[src/rtl/lbist_misr.sv]
// lbist_misr: LBIST output response analyser.
//   Compacts N-bit circuit-under-test responses into an N-bit multiple-input
//   signature register, counts accepted responses, and flags done/pass once
//   NUM_PATTERNS responses have been absorbed and compared against GOLDEN.
//
// Optional feature: define LBIST_MISR_XMASK_EN to add the xmask input. Set
//   bits in xmask are cleared from din before compaction, so unknown CUT
//   outputs cannot corrupt the signature.
//
// Ports:
//   clk        in   system clock, rising edge
//   rst        in   asynchronous active-high reset
//   start      in   1-cycle pulse, begins a session (honoured in IDLE/DONE)
//   en         in   response valid; low cycles are stalls
//   din        in   N-bit CUT response
//   xmask      in   N-bit X mask (only with LBIST_MISR_XMASK_EN)
//   busy       out  high while compacting
//   done       out  high once NUM_PATTERNS responses are absorbed
//   pass       out  done and signature == GOLDEN
//   signature  out  current MISR contents
//   pat_cnt    out  responses accepted in the current session
//
// state   | meaning
// IDLE    | waiting for start, nothing compacted
// COMPACT | absorbing one response per en=1 cycle
// DONE    | session complete, signature and count frozen

module lbist_misr #(
  parameter int             N            = 24,
  parameter logic [N-1:0]   POLY         = 24'hC20001,
  parameter logic [N-1:0]   SEED         = '0,
  parameter int             NUM_PATTERNS = 1024,
  parameter logic [N-1:0]   GOLDEN       = '0,
  parameter int             CW           = $clog2(NUM_PATTERNS + 1)
) (
  input  logic          clk,
  input  logic          rst,
  input  logic          start,
  input  logic          en,
  input  logic [N-1:0]  din,
`ifdef LBIST_MISR_XMASK_EN
  input  logic [N-1:0]  xmask,
`endif
  output logic          busy,
  output logic          done,
  output logic          pass,
  output logic [N-1:0]  signature,
  output logic [CW-1:0] pat_cnt
);

  typedef enum logic [1:0] {
    ST_IDLE    = 2'd0,
    ST_COMPACT = 2'd1,
    ST_DONE    = 2'd2
  } state_t;

  localparam logic [CW-1:0] LAST_CNT = CW'(NUM_PATTERNS - 1);

  state_t        state_q, state_d;
  logic [N-1:0]  sig_q, sig_d;
  logic [CW-1:0] cnt_q, cnt_d;
  logic          busy_q, busy_d;
  logic          done_q, done_d;
  logic          pass_q, pass_d;
  logic [N-1:0]  resp;

  always_comb begin
`ifdef LBIST_MISR_XMASK_EN
    resp = din & ~xmask;
`else
    resp = din;
`endif

    state_d = state_q;
    sig_d   = sig_q;
    cnt_d   = cnt_q;

    case (state_q)
      // DONE accepts start exactly like IDLE; en is ignored in both.
      ST_IDLE, ST_DONE: begin
        if (start) begin
          state_d = ST_COMPACT;
          sig_d   = SEED;
          cnt_d   = '0;
        end
      end
      ST_COMPACT: begin
        // The en mux keeps a garbage din on stall cycles out of the signature.
        if (en) begin
          sig_d = {sig_q[N-2:0], 1'b0} ^ (sig_q[N-1] ? POLY : '0) ^ resp;
          cnt_d = cnt_q + CW'(1);
          if (cnt_q == LAST_CNT) begin
            state_d = ST_DONE;
          end
        end
      end
      default: begin
        state_d = ST_IDLE;
      end
    endcase

    // Outputs are registered, so they are decoded from the next-state values.
    busy_d = (state_d == ST_COMPACT);
    done_d = (state_d == ST_DONE);
    pass_d = (state_d == ST_DONE) && (sig_d == GOLDEN);
  end

  always_ff @(posedge clk or posedge rst) begin
    if (rst) begin
      state_q <= ST_IDLE;
      sig_q   <= SEED;
      cnt_q   <= '0;
      busy_q  <= 1'b0;
      done_q  <= 1'b0;
      pass_q  <= 1'b0;
    end else begin
      state_q <= state_d;
      sig_q   <= sig_d;
      cnt_q   <= cnt_d;
      busy_q  <= busy_d;
      done_q  <= done_d;
      pass_q  <= pass_d;
    end
  end

  assign busy      = busy_q;
  assign done      = done_q;
  assign pass      = pass_q;
  assign signature = sig_q;
  assign pat_cnt   = cnt_q;

endmodule

[config.mk]
export PLATFORM = asap7
export DESIGN_NAME = lbist_misr
export DESIGN_NICKNAME = d
export VERILOG_FILES = /design/src/rtl/lbist_misr.sv
export SDC_FILE = /design/constraint.sdc
export NUM_CORES = 1
export LEC_CHECK = 0
export ABC_AREA = 1
export BUFFER_PORTS_ARGS = -buffer_cell BUFx2_ASAP7_75t_R
export CORE_UTILIZATION = 55
export CORNER = BC
export DETAILED_ROUTE_END_ITERATION = 8
export HOLD_SLACK_MARGIN = 8.0
export PLACE_DENSITY = 0.79
export RECOVER_POWER = 50
export SYNTH_ARGS = -nofsm -noshare
export SYNTH_HDL_FRONTEND = slang
export SYNTH_SLANG_ARGS = --single-unit
[constraint.sdc]
# times in ps, capacitances in fF
create_clock -name clk -period 235 [get_ports clk]
set_input_delay 11.75 -clock clk [delete_from_list [all_inputs] [get_ports clk]]
set_output_delay 11.75 -clock clk [all_outputs]
set_load 2 [all_outputs]
==> results of run 1 <==
synth_stat cells (2+ instances only):
library cell / n
INVx1_ASAP7_75t_R: 46
OAI21x1_ASAP7_75t_R: 46
NOR2x1_ASAP7_75t_R: 40
DFFASRHQNx1_ASAP7_75t_R: 38
XNOR2x2_ASAP7_75t_R: 19
NAND2x1_ASAP7_75t_R: 15
AOI21x1_ASAP7_75t_R: 12
AND3x1_ASAP7_75t_R: 8
INVx2_ASAP7_75t_R: 8
AO21x1_ASAP7_75t_R: 7
XOR2x2_ASAP7_75t_R: 6
BUFx6f_ASAP7_75t_R: 4
NOR2x2_ASAP7_75t_R: 4
NAND3x1_ASAP7_75t_R: 3
OA21x2_ASAP7_75t_R: 3
OR4x1_ASAP7_75t_R: 3
AND2x2_ASAP7_75t_R: 2
NAND2x2_ASAP7_75t_R: 2
OR2x2_ASAP7_75t_R: 2
layout by cell type (no fill, tap or decap):
master,count
AND2x2_ASAP7_75t_R,2
AND3x1_ASAP7_75t_R,8
AND4x1_ASAP7_75t_R,1
AO21x1_ASAP7_75t_R,7
AOI21x1_ASAP7_75t_R,12
AOI22x1_ASAP7_75t_R,1
BUFx12_ASAP7_75t_R,1
BUFx2_ASAP7_75t_R,100
BUFx3_ASAP7_75t_R,5
BUFx6f_ASAP7_75t_R,1
BUFx8_ASAP7_75t_R,1
DFFASRHQNx1_ASAP7_75t_R,38
INVx1_ASAP7_75t_R,49
INVx2_ASAP7_75t_R,5
INVx4_ASAP7_75t_R,1
INVx5_ASAP7_75t_R,1
NAND2x1_ASAP7_75t_R,15
NAND2x2_ASAP7_75t_R,2
NAND3x1_ASAP7_75t_R,3
NOR2x1_ASAP7_75t_R,40
NOR2x2_ASAP7_75t_R,4
NOR3x1_ASAP7_75t_R,1
OA21x2_ASAP7_75t_R,3
OAI21x1_ASAP7_75t_R,46
OR2x2_ASAP7_75t_R,2
OR3x1_ASAP7_75t_R,1
OR3x2_ASAP7_75t_R,1
OR4x1_ASAP7_75t_R,3
TIEHIx1_ASAP7_75t_R,38
XNOR2x2_ASAP7_75t_R,19
XOR2x2_ASAP7_75t_R,6
worst reg2reg max path: cells and delay by family, from the launching register on:
kind            cells  stage delay (ps)
compound gates      2               29
simple gates        6               67
flops               1               65
buf+inv             2               48
final cells by class:
cell class / count / area [sq um]
Clock buffer: 7 / 0.773
Fill cell: 376 / 18.4
Multi-Input combinational cell: 177 / 19.8
Tie cell: 38 / 1.66
Sequential cell: 38 / 14.4
Clock inverter: 1 / 0.0875
Timing Repair Buffer: 101 / 7.51
Tap cell: 60 / 1.75
Inverter: 55 / 2.54
layer usage:
metal / track usage [%] / wire [microns]
M2: 18.0 / 258
M3: 17.7 / 369
M4: 2.96 / 67
M5: 2.69 / 29
M6: 0 / 0
M7: 0 / 0
logic make-up after synthesis:
| logic type | after synthesis | share of synthesized area, % |
|---|---|---|
| buf+inv | 63 | 10.0 |
| other cells | 1 | 0.115 |
| compound gates | 69 | 20.6 |
| flops | 38 | 37.8 |
| simple gates | 83 | 20.9 |
| xor+xnor | 25 | 10.5 |
where the power goes:
group	switching (mW)	leakage [nW]	internal, mW
clock	0.0847	0.663	0.0795
sequential	0.0714	4.33	0.319
combinational	0.339	19.9	0.297
total	0.495	24.9	0.695
registers in the layout, indices dropped and copies added (netlist names):
signal and cells:
signature 24, pat_cnt 11, done 1, pass 1
state_q 1
per-stage QoR:
step / hold WS (ps) / cells
3_5_place_dp: 39.0 / 440
5_1_grt: 8.57 / 477
3_3_place_gp: 38.9 / 440
6_report: 9.58 / 477
2_1_floorplan: 18.9 / 316
4_1_cts: 8.08 / 477
repair_timing:
action,in CTS,in global routing
setup buffers,0,0
hold buffers,29,0
endpoints found under the hold margin,68,0
worst min-delay path by stage:
| stage | start | endpoint | slack, ps | cells after the start |
|---|---|---|---|---|
| after global routing | din[23] | signature[23] | 9 | 5 |
| after global placement | din[22] | signature[22] | 39 | 4 |
| after floorplan | start | done | 19 | 2 |
| after CTS | din[23] | signature[23] | 8 | 5 |
| after detailed placement | din[22] | signature[22] | 39 | 4 |
| final | din[23] | signature[23] | 10 | 5 |
==> reports/results.md, run 1 <==
| Result | This run |
| --- | --- |
| Maximum clock path buffer count | 2 |
| Chip Height | 10.3 microns |
| Total routed wirelength | 723 microns |
| Placer Congestion | 0.516 |
| Area of the die | 106 sq um |
| Post-route cell area | 48.5 sq um |
| # nets final | 444 |
| Total grt overflow | 0 |
| Starting DRT DRC Count | 38 |
| Arrival time of the worst setup path | 249 ps |
| Total chip power | 1.19 mW |
| Placed standard-cell area | 45.6 sq um |
| Core region area | 66.9 sq um |
| Cells taking the most area after synthesis | DFFASRHQNx1_ASAP7_75t_R 38%, OAI21x1_ASAP7_75t_R 14%, NOR2x1_ASAP7_75t_R 9.2% |
| Slew margin rel. | 61.2% |
| Aggregate negative setup slack | 0 ps |
| Required @ worst endpoint | 261 ps |
| Largest clock skew in the final design | 4.00 ps |
| Delay contributed by the slowest stage of the critical path | 65 ps |
| Clock sink count | 38 |
| Skew-Pair Late Insertion Delay | 39 ps |
| Hold Fails Final Rpt | 0 |
| Cell at the root of the clock tree | BUFx2_ASAP7_75t_R |
| Vias per cell | 5.87 |
| Depth of the worst register-to-register path | 10 |
| Dominant cell type by count on the critical path | NOR2x1_ASAP7_75t_R |
| Number of gates resized after cts | 0 |
| Unrepaired setup endpoints after global routing | no |
| Dpl ws | 18.7 ps |
| Wire per inst | 1.52 microns |
| Kind of path behind the tightest hold check | input port to flop |
| Wire length of the first global-routing pass | 1200 microns |
| Yosys top cell area share | 37.8% |
| Port-buffer cells | 65 |
| Cell count after synthesis | 279 |
| Fraction of final layout cells sized beyond drive strength 1 | 36.9% |
| Setup slack of the most critical reg-to-reg path | 11 ps |
| Number of I/O pins | 66 |
| Cts bufs inserted | 5 |
| Crit path kind | flop to flop |
| Max Fanout on Critical Path | 10 |
| Crit-path leading delay family | flip-flops |
| VDD IR-drop max | 5400 uV |
| Final setup violation count | 0 |
| Reg-to-reg critical path endpoint | pass |
| Synth area leader | DFFASRHQNx1_ASAP7_75t_R |
| Routed vias | 2799 |
| GRT Resource Usage Total | 8.51% |
| Number of distinct standard cells referenced by the synthesized netlist | 30 |
| CTS tree | done |
| # rows | 30 |
| Register bit count reported by yosys | 38 |
| Iteration count of the initial detailed-routing pass | 3 |
| Via count of the first global-routing pass | 2777 |
| Drt drc | 0 |
| Die outline width | 10.3 microns |
| Pin count of the biggest net entering global routing | 39 |
| Startpoint types | flop |
| Area added between synthesis and finish | 27.5% |
| Fin crit period | 224 ps |
| Launching instance or port of the critical path | state_q[0] |
| # Max-Cap Violations | 0 |
| Synthesized area | 38.1 sq um |
| Number of warnings reported in the yosys synthesis log | 1 |
| Final Core Density | 72.5% |
| Cell-by-cell trace of the critical path | INVx2 -> NAND2x2 -> OAI21x1 -> BUFx3 -> NOR2x1 -> AOI21x1 -> NAND2x1 -> NOR2x1 -> NAND3x1 -> NOR2x2 |
| Power density of the placed cells | 24500 nW/um^2 |
| Worst Setup Slack, final | 11.4 ps |
| Static power due to leakage | 24.9 nW |
| Endpoint class of the critical path | flop |
| Share of the clock period used by the worst path | 95.2% |
| Actual transition at the worst max-transition pin | 124 ps |
| Async SR Flop Fraction | 100% |
| Max-slew violation count | 0 |
| Antenna fix cells | 0 |
| Clock H-tree levels | 2 |
| Remaining number of nets flagged by the antenna check after routing | 0 |
| Final HPWL DP | 562 microns |
| Reg clk slew, reported paths | 28 ps |
| Count of buffer and inverter cells on the critical path | 2 |
| Slowest stage cell, crit path | DFFASRHQNx1_ASAP7_75t_R |
| Run status | complete, no violations |
| Most instantiated flip-flop cell in the synthesis netlist | DFFASRHQNx1_ASAP7_75t_R |
| Synthesized area per cell | 0.136 sq um |
| Max Freq | 4470 MHz |
| Sequential-to-total area share from yosys stat | 37.8% |
| Initial cell density of the core | 56.9% |
| RR Startpoint | state_q[0] |
| Last element of the critical path | pass |
| Number of logic stages on the critical path including buffering | 10 |
No activity file was read; power rests on OpenSTA's default activity.
==> run 2: changes to the inputs <==
--- a/config.mk
+++ b/config.mk
@@ -7,11 +7,11 @@
 export LEC_CHECK = 0
 export ABC_AREA = 1
 export BUFFER_PORTS_ARGS = -buffer_cell BUFx2_ASAP7_75t_R
-export CORE_UTILIZATION = 55
+export CORE_UTILIZATION = 50
 export CORNER = BC
 export DETAILED_ROUTE_END_ITERATION = 8
 export HOLD_SLACK_MARGIN = 8.0
-export PLACE_DENSITY = 0.79
+export PLACE_DENSITY = 0.72
 export RECOVER_POWER = 50
 export SYNTH_ARGS = -nofsm -noshare
 export SYNTH_HDL_FRONTEND = slang
==> run 2 against run 1 <==
Critical path depth shrank 1. Clock skew shrank 0.43 ps. Fmax grew 8.1%. Via count shrank 1.8%. Critical path type unchanged.
==> reports/results.md, run 2 (synthesized netlist as in run 1, its figures left out) <==
| Result | This run | Delta |
| --- | --- | --- |
| Slowest stage cell, crit path | DFFASRHQNx1_ASAP7_75t_R |  |
| Max reg flops | 24 | unchanged |
| # rows | 32 | +6.7% |
| Number of I/O pins | 66 | unchanged |
| Iteration count of the initial detailed-routing pass | 2 | -1 |
| Wire per inst | 1.52 microns | +0.20% |
| Dominant cell type by count on the critical path | NOR2x1_ASAP7_75t_R |  |
| Aggregate negative setup slack | 0 ps | unchanged |
| Antenna fix cells | 0 | unchanged |
| Cell at the root of the clock tree | BUFx2_ASAP7_75t_R |  |
| Skew-Pair Late Insertion Delay | 38 ps | about the same |
| Final HPWL DP | 563 microns | +0.23% |
| # nets final | 444 | unchanged |
| Power density of the placed cells | 24500 nW/um^2 | -0.31% |
| Final setup violation count | 0 | unchanged |
| Total grt overflow | 0 | unchanged |
| Pin count of the biggest net entering global routing | 39 | unchanged |
| Fin crit period | 207 ps | -16.7 ps |
| Vias per cell | 5.73 | -2.4% |
| Remaining number of nets flagged by the antenna check after routing | 0 | unchanged |
| Starting DRT DRC Count | 57 | +50% |
| Arrival time of the worst setup path | 233 ps | -16 ps |
| GRT Resource Usage Total | 8.25% | -0.26 points |
| Initial cell density of the core | 50.7% | -6.2 points |
| Area added between synthesis and finish | 27.7% |  |
| Drt drc | 0 | unchanged |
| Maximum clock path buffer count | 2 | unchanged |
| Clock H-tree levels | 2 | unchanged |
| Crit path kind | flop to flop |  |
| Max Freq | 4830 MHz | +8.1% |
| Port-buffer cells | 65 | unchanged |
| Die outline width | 10.7 microns | +3.9% |
| Cell-by-cell trace of the critical path | NOR2x1 -> BUFx3 -> OAI21x1 -> OAI21x1 -> NOR2x1 -> NAND2x1 -> NOR2x1 -> NAND3x1 -> NOR2x2 |  |
| Core region area | 75.1 sq um | +12% |
| Largest clock skew in the final design | 3.57 ps | -0.427 ps |
| Reg clk slew, reported paths | 25 ps | -2 ps |
| Endpoint class of the critical path | flop |  |
| Worst Setup Slack, final | 28.1 ps | +16.7 ps |
| Share of the clock period used by the worst path | 88.1% | -7.1 points |
| Startpoint types | flop |  |
| Max Fanout on Critical Path | 14 | +4 |
| Launching instance or port of the critical path | done |  |
| Via count of the first global-routing pass | 2737 | -1.4% |
| Wire length of the first global-routing pass | 1210 microns | +0.50% |
| Cts bufs inserted | 5 | unchanged |
| Slew margin rel. | 61.3% | +0.088 points |
| VDD IR-drop max | 5400 uV | -0.13% |
| Area of the die | 115 sq um | +8.0% |
| Number of standard cells in the final layout excluding fillers | 480 | +0.63% |
| # Max-Cap Violations | 0 | unchanged |
| Fraction of final layout cells sized beyond drive strength 1 | 36.5% | -0.39 points |
| Kind of path behind the tightest hold check | input port to flop |  |
| Run status | complete, no violations |  |
| Static power due to leakage | 24.9 nW | +0.19% |
| Routed vias | 2749 | -1.8% |
| Placer Congestion | 0.537 | +4.2% |
| Hold Fails Final Rpt | 0 | unchanged |
| Required @ worst endpoint | 261 ps | about the same |
| Most used cells in the layout excluding fill and tap cells | 99 x BUFx2_ASAP7_75t_R, 50 x INVx1_ASAP7_75t_R, 46 x OAI21x1_ASAP7_75t_R, 40 x NOR2x1_ASAP7_75t_R |  |
| Max-slew violation count | 0 | unchanged |
| Dpl ws | 32.9 ps | +14.2 ps |
| Unrepaired setup endpoints after global routing | no |  |
| Total routed wirelength | 729 microns | +0.83% |
| RR Startpoint | done |  |
| Setup slack of the most critical reg-to-reg path | 28 ps | +17 ps |
| Min-delay src | en |  |
| Clock sink count | 38 | unchanged |
| Actual transition at the worst max-transition pin | 124 ps | -0.283 ps |
| Chip Height | 10.7 microns | +3.9% |
| Placed Cells incl. Taps | 445 | +1.1% |
| CTS tree | done |  |
| Most common cell after layout, fill and taps aside | BUFx2_ASAP7_75t_R |  |
| Delay contributed by the slowest stage of the critical path | 65 ps | about the same |
[run 2: metrics by stage]
step	cell area (sq um)	hold WS (ps)	util (%)	power [mW]
after CTS	48.7	9.41	64.8	1.20
after global routing	48.6	10.5	64.7	1.23
after floorplan	39.7	18.9	-	0.891
after detailed placement	45.8	39.6	61.0	1.02
after global placement	45.8	38.5	61.0	1.02
final	48.6	11.0	64.7	1.19
[run 2: timing repair]
item	in CTS	in global routing
gates resized for setup	0	0
setup buffers	0	0
hold buffers	28	0
endpoints found under the hold margin	64	0
[run 2: final cells by class]
| type | instances | area, sq um |
|---|---|---|
| fillers | 448 | 26.5 |
| multi-input cells | 177 | 19.8 |
| flip-flops and latches | 38 | 14.4 |
| repair buffers | 101 | 7.52 |
| inverters | 55 | 2.52 |
| well taps | 64 | 1.87 |
| tie cells | 38 | 1.66 |
| clock buffers | 7 | 0.831 |
[run 2: path summary, 6_finish.rpt]
path / end / cells after the start
worst min register to register: pat_cnt[2] / 1
min in group asynchronous: signature[1] / 4
worst max-delay path: pass / 9
worst min-delay path: signature[21] / 4
worst max register to register: pass / 9
max in group asynchronous: signature[18] / 4
[run 2: power by group]
group          leakage [nW]  switching (mW)  internal [mW]
clock network         0.674          0.0789         0.0862
registers              4.33          0.0686          0.319
logic                  19.9           0.339          0.297
[run 2: routing by layer]
metal,global-route usage [%],wire (microns),share of wire (%),vias up
M1,-,-,-,1099
M2,17.5,261,36,1478
M3,16.8,359,49,133
M4,3.21,73,10,39
M5,2.89,34,4.7,0
M6,0,0,0,0
M7,0,0,0,-
[run 2: critical path, delay by kind of cell (launching register included)]
kind	cells	cell delay (ps)
AOI/OAI and AO/OA	2	33
buffers and inverters	1	29
and+or+nand+nor	6	63
DFF	1	65
==> run 3: changes to the inputs <==
--- a/config.mk
+++ b/config.mk
@@ -10,7 +10,7 @@
 export CORE_UTILIZATION = 50
 export CORNER = BC
 export DETAILED_ROUTE_END_ITERATION = 8
-export HOLD_SLACK_MARGIN = 8.0
+export HOLD_SLACK_MARGIN = 15.0
 export PLACE_DENSITY = 0.72
 export RECOVER_POWER = 50
 export SYNTH_ARGS = -nofsm -noshare
==> run 3 against run 2 <==
Cell area grew 2.5%. Clock-buffer cell count stayed put. Critical path depth unchanged. Die area is the same. Clock power hardly changed. Total power increased by 0.57%. Register-to-register slack worse by 2 ps. Utilization grew 1.6 points. Global-route usage rose by 0.18 points. Final cell count up 3.5%. Fmax shrank 0.84%. Wire length rose by 2.6%. Largest power group unchanged. Highest routed layer unchanged.
==> reports/results.md, run 3 (synthesized netlist as in run 1, its figures left out) <==
| Result | This run | Delta |
| --- | --- | --- |
| Die outline width | 10.7 microns | unchanged |
| Total grt overflow | 0 | unchanged |
| Number of standard cells in the final layout excluding fillers | 497 | +3.5% |
| Via count of the first global-routing pass | 2804 | +2.4% |
| Dpl ws | 32.9 ps | unchanged |
| Hold Worst Slack | 16.5 ps | +5.51 ps |
| Combinational cell fraction of total power | 53.8% | +0.3 points |
| Vias per cell | 5.72 | about the same |
| Chip Height | 10.7 microns | unchanged |
| Startpoint types | flop |  |
| Largest clock skew in the final design | 3.55 ps | -0.0236 ps |
| Fin crit period | 209 ps | +1.75 ps |
| Required @ worst endpoint | 261 ps | about the same |
| VDD IR-drop max | 5390 uV | -0.11% |
| Footprint of the multi-input gates | 19.8 sq um | unchanged |
| Most common cell after layout, fill and taps aside | BUFx2_ASAP7_75t_R |  |
| Number of filler instances in the final layout | 440 | -1.8% |
| Actual transition at the worst max-transition pin | 125 ps | +1.30 ps |
| Final HPWL DP | 563 microns | unchanged |
| Wire length of the first global-routing pass | 1240 microns | +2.6% |
| Unrepaired setup endpoints after global routing | no |  |
| Sequential Power Share | 32.4% | -0.2 points |
| Area of the die | 115 sq um | unchanged |
| Area added between synthesis and finish | 31.0% |  |
| Antenna fix cells | 0 | unchanged |
| Kind of path behind the tightest hold check | input port to flop |  |
| Routed vias | 2844 | +3.5% |
| Portion of total power attributed to the clock network | 13.8% | about the same |
| Worst Setup Slack, final | 26.3 ps | -1.75 ps |
| Fraction of final layout cells sized beyond drive strength 1 | 39.0% | +2.5 points |
| GRT Resource Usage Total | 8.43% | +0.18 points |
| Endpoint class of the critical path | flop |  |
| Maximum clock path buffer count | 2 | unchanged |
| Clock H-tree levels | 2 | unchanged |
| Cts bufs inserted | 5 | unchanged |
| Final setup violation count | 0 | unchanged |
| Slew margin rel. | 60.9% | -0.41 points |
| Skew-Pair Late Insertion Delay | 38 ps | about the same |
| Clock sink count | 38 | unchanged |
| Core region area | 75.1 sq um | unchanged |
| Number of buffers inserted by post-CTS setup repair | 0 | unchanged |
| Max Fanout on Critical Path | 14 | unchanged |
| Initial cell density of the core | 50.7% | unchanged |
| Reg clk slew, reported paths | 25 ps | about the same |
| Starting DRT DRC Count | 54 | -5.3% |
| Max reg flops | 24 | unchanged |
| Crit path kind | flop to flop |  |
| Aggregate negative setup slack | 0 ps | unchanged |
| Most used cells in the layout excluding fill and tap cells | 116 x BUFx2_ASAP7_75t_R, 50 x INVx1_ASAP7_75t_R, 46 x OAI21x1_ASAP7_75t_R, 40 x NOR2x1_ASAP7_75t_R |  |
| Net switching fraction of the power | 40.9% | -0.059 points |
| Placed Cells incl. Taps | 445 | unchanged |
| Area of all sequential standard cells | 14.4 sq um | unchanged |
| Net switching component of the power | 489 uW | +0.42% |
| Hold Fails Final Rpt | 0 | unchanged |
| Pin count of the biggest net entering global routing | 39 | unchanged |
| CTS tree | done |  |
| Placer Congestion | 0.537 | unchanged |
| Port-buffer cells | 65 | unchanged |
| # rows | 32 | unchanged |
| Wire per inst | 1.51 microns | -0.90% |
| Total internal power | 707 uW | +0.67% |
| # Max-Cap Violations | 0 | unchanged |
| Total routed wirelength | 748 microns | +2.6% |
| Power density of the placed cells | 24000 nW/um^2 | -1.9% |
| Run status | complete, no violations |  |
| Max Freq | 4790 MHz | -0.84% |
| # nets final | 461 | +3.8% |
| Share of the clock period used by the worst path | 88.8% | +0.75 points |
| Static power due to leakage | 25.7 nW | +3.0% |
| Iteration count of the initial detailed-routing pass | 3 | +1 |
| Remaining number of nets flagged by the antenna check after routing | 0 | unchanged |
| Drt drc | 0 | unchanged |
| Number of I/O pins | 66 | unchanged |
| Max-slew violation count | 0 | unchanged |
| Arrival time of the worst setup path | 235 ps | +2 ps |
| Cell at the root of the clock tree | BUFx2_ASAP7_75t_R |  |
## run 3: path summary, 6_finish.rpt
| check | slack [ps] | endpoint | depth (start not counted) | startpoint |
|---|---|---|---|---|
| worst max-delay path | 26 | pass | 9 | done |
| worst min-delay path | 17 | signature[21] | 5 | din[21] |
| worst max register to register | 26 | pass | 9 | done |
| worst min register to register | 43 | pat_cnt[2] | 1 | pat_cnt[2] |
| max in group asynchronous | 175 | signature[18] | 5 | rst |
| min in group asynchronous | 33 | signature[1] | 5 | rst |
## run 3: layout make-up
type / count / share of cell area [%]
inverter: 55 / 5.06
tap: 64 / 3.74
tie: 38 / 3.33
timing repair buffer: 118 / 17.6
multi-input combinational: 177 / 39.7
sequential: 38 / 28.9
clock buffer: 7 / 1.67
## run 3: power groups by stage
stage | clock (mW) | combinational (mW) | sequential (mW)
6_report | 0.165 | 0.643 | 0.388
5_1_grt | 0.174 | 0.674 | 0.394
3_3_place_gp | 0 | 0.625 | 0.396
4_1_cts | 0.168 | 0.648 | 0.390
3_5_place_dp | 0 | 0.627 | 0.397
2_1_floorplan | 0 | 0.501 | 0.390
## run 3: timing repair
action | 4_1_cts | 5_1_grt
gates resized for setup | 0 | 0
hold endpoints to repair | 71 | 1
hold buffers | 44 | 1
## run 3: critical path, stage by stage, from the launching register on
cell and delay, ps:
DFFASRHQNx1_ASAP7_75t_R 65, NOR2x1_ASAP7_75t_R 15, BUFx3_ASAP7_75t_R 29, OAI21x1_ASAP7_75t_R 20, OAI21x1_ASAP7_75t_R 14, NOR2x1_ASAP7_75t_R 11
NAND2x1_ASAP7_75t_R 8, NOR2x1_ASAP7_75t_R 10, NAND3x1_ASAP7_75t_R 11, NOR2x2_ASAP7_75t_R 7
## run 3: through the flow
step / instance area (sq um) / power (mW) / util (%)
2_1_floorplan: 39.7 / 0.891 / -
3_3_place_gp: 45.8 / 1.02 / 61.0
3_5_place_dp: 45.8 / 1.02 / 61.0
4_1_cts: 49.9 / 1.21 / 66.4
5_1_grt: 49.9 / 1.24 / 66.4
6_report: 49.9 / 1.20 / 66.4
## run 3: layer usage
| layer | share of wire (%) | up-vias | global-route usage [%] | wire, microns |
|---|---|---|---|---|
| M7 | 0 | - | 0 | 0 |
| M6 | 0 | 0 | 0 | 0 |
| M5 | 4.5 | 0 | 2.89 | 34 |
| M4 | 9.2 | 39 | 3.17 | 69 |
| M3 | 49 | 143 | 17.2 | 369 |
| M2 | 37 | 1529 | 18.0 | 275 |
| M1 | - | 1133 | - | - |
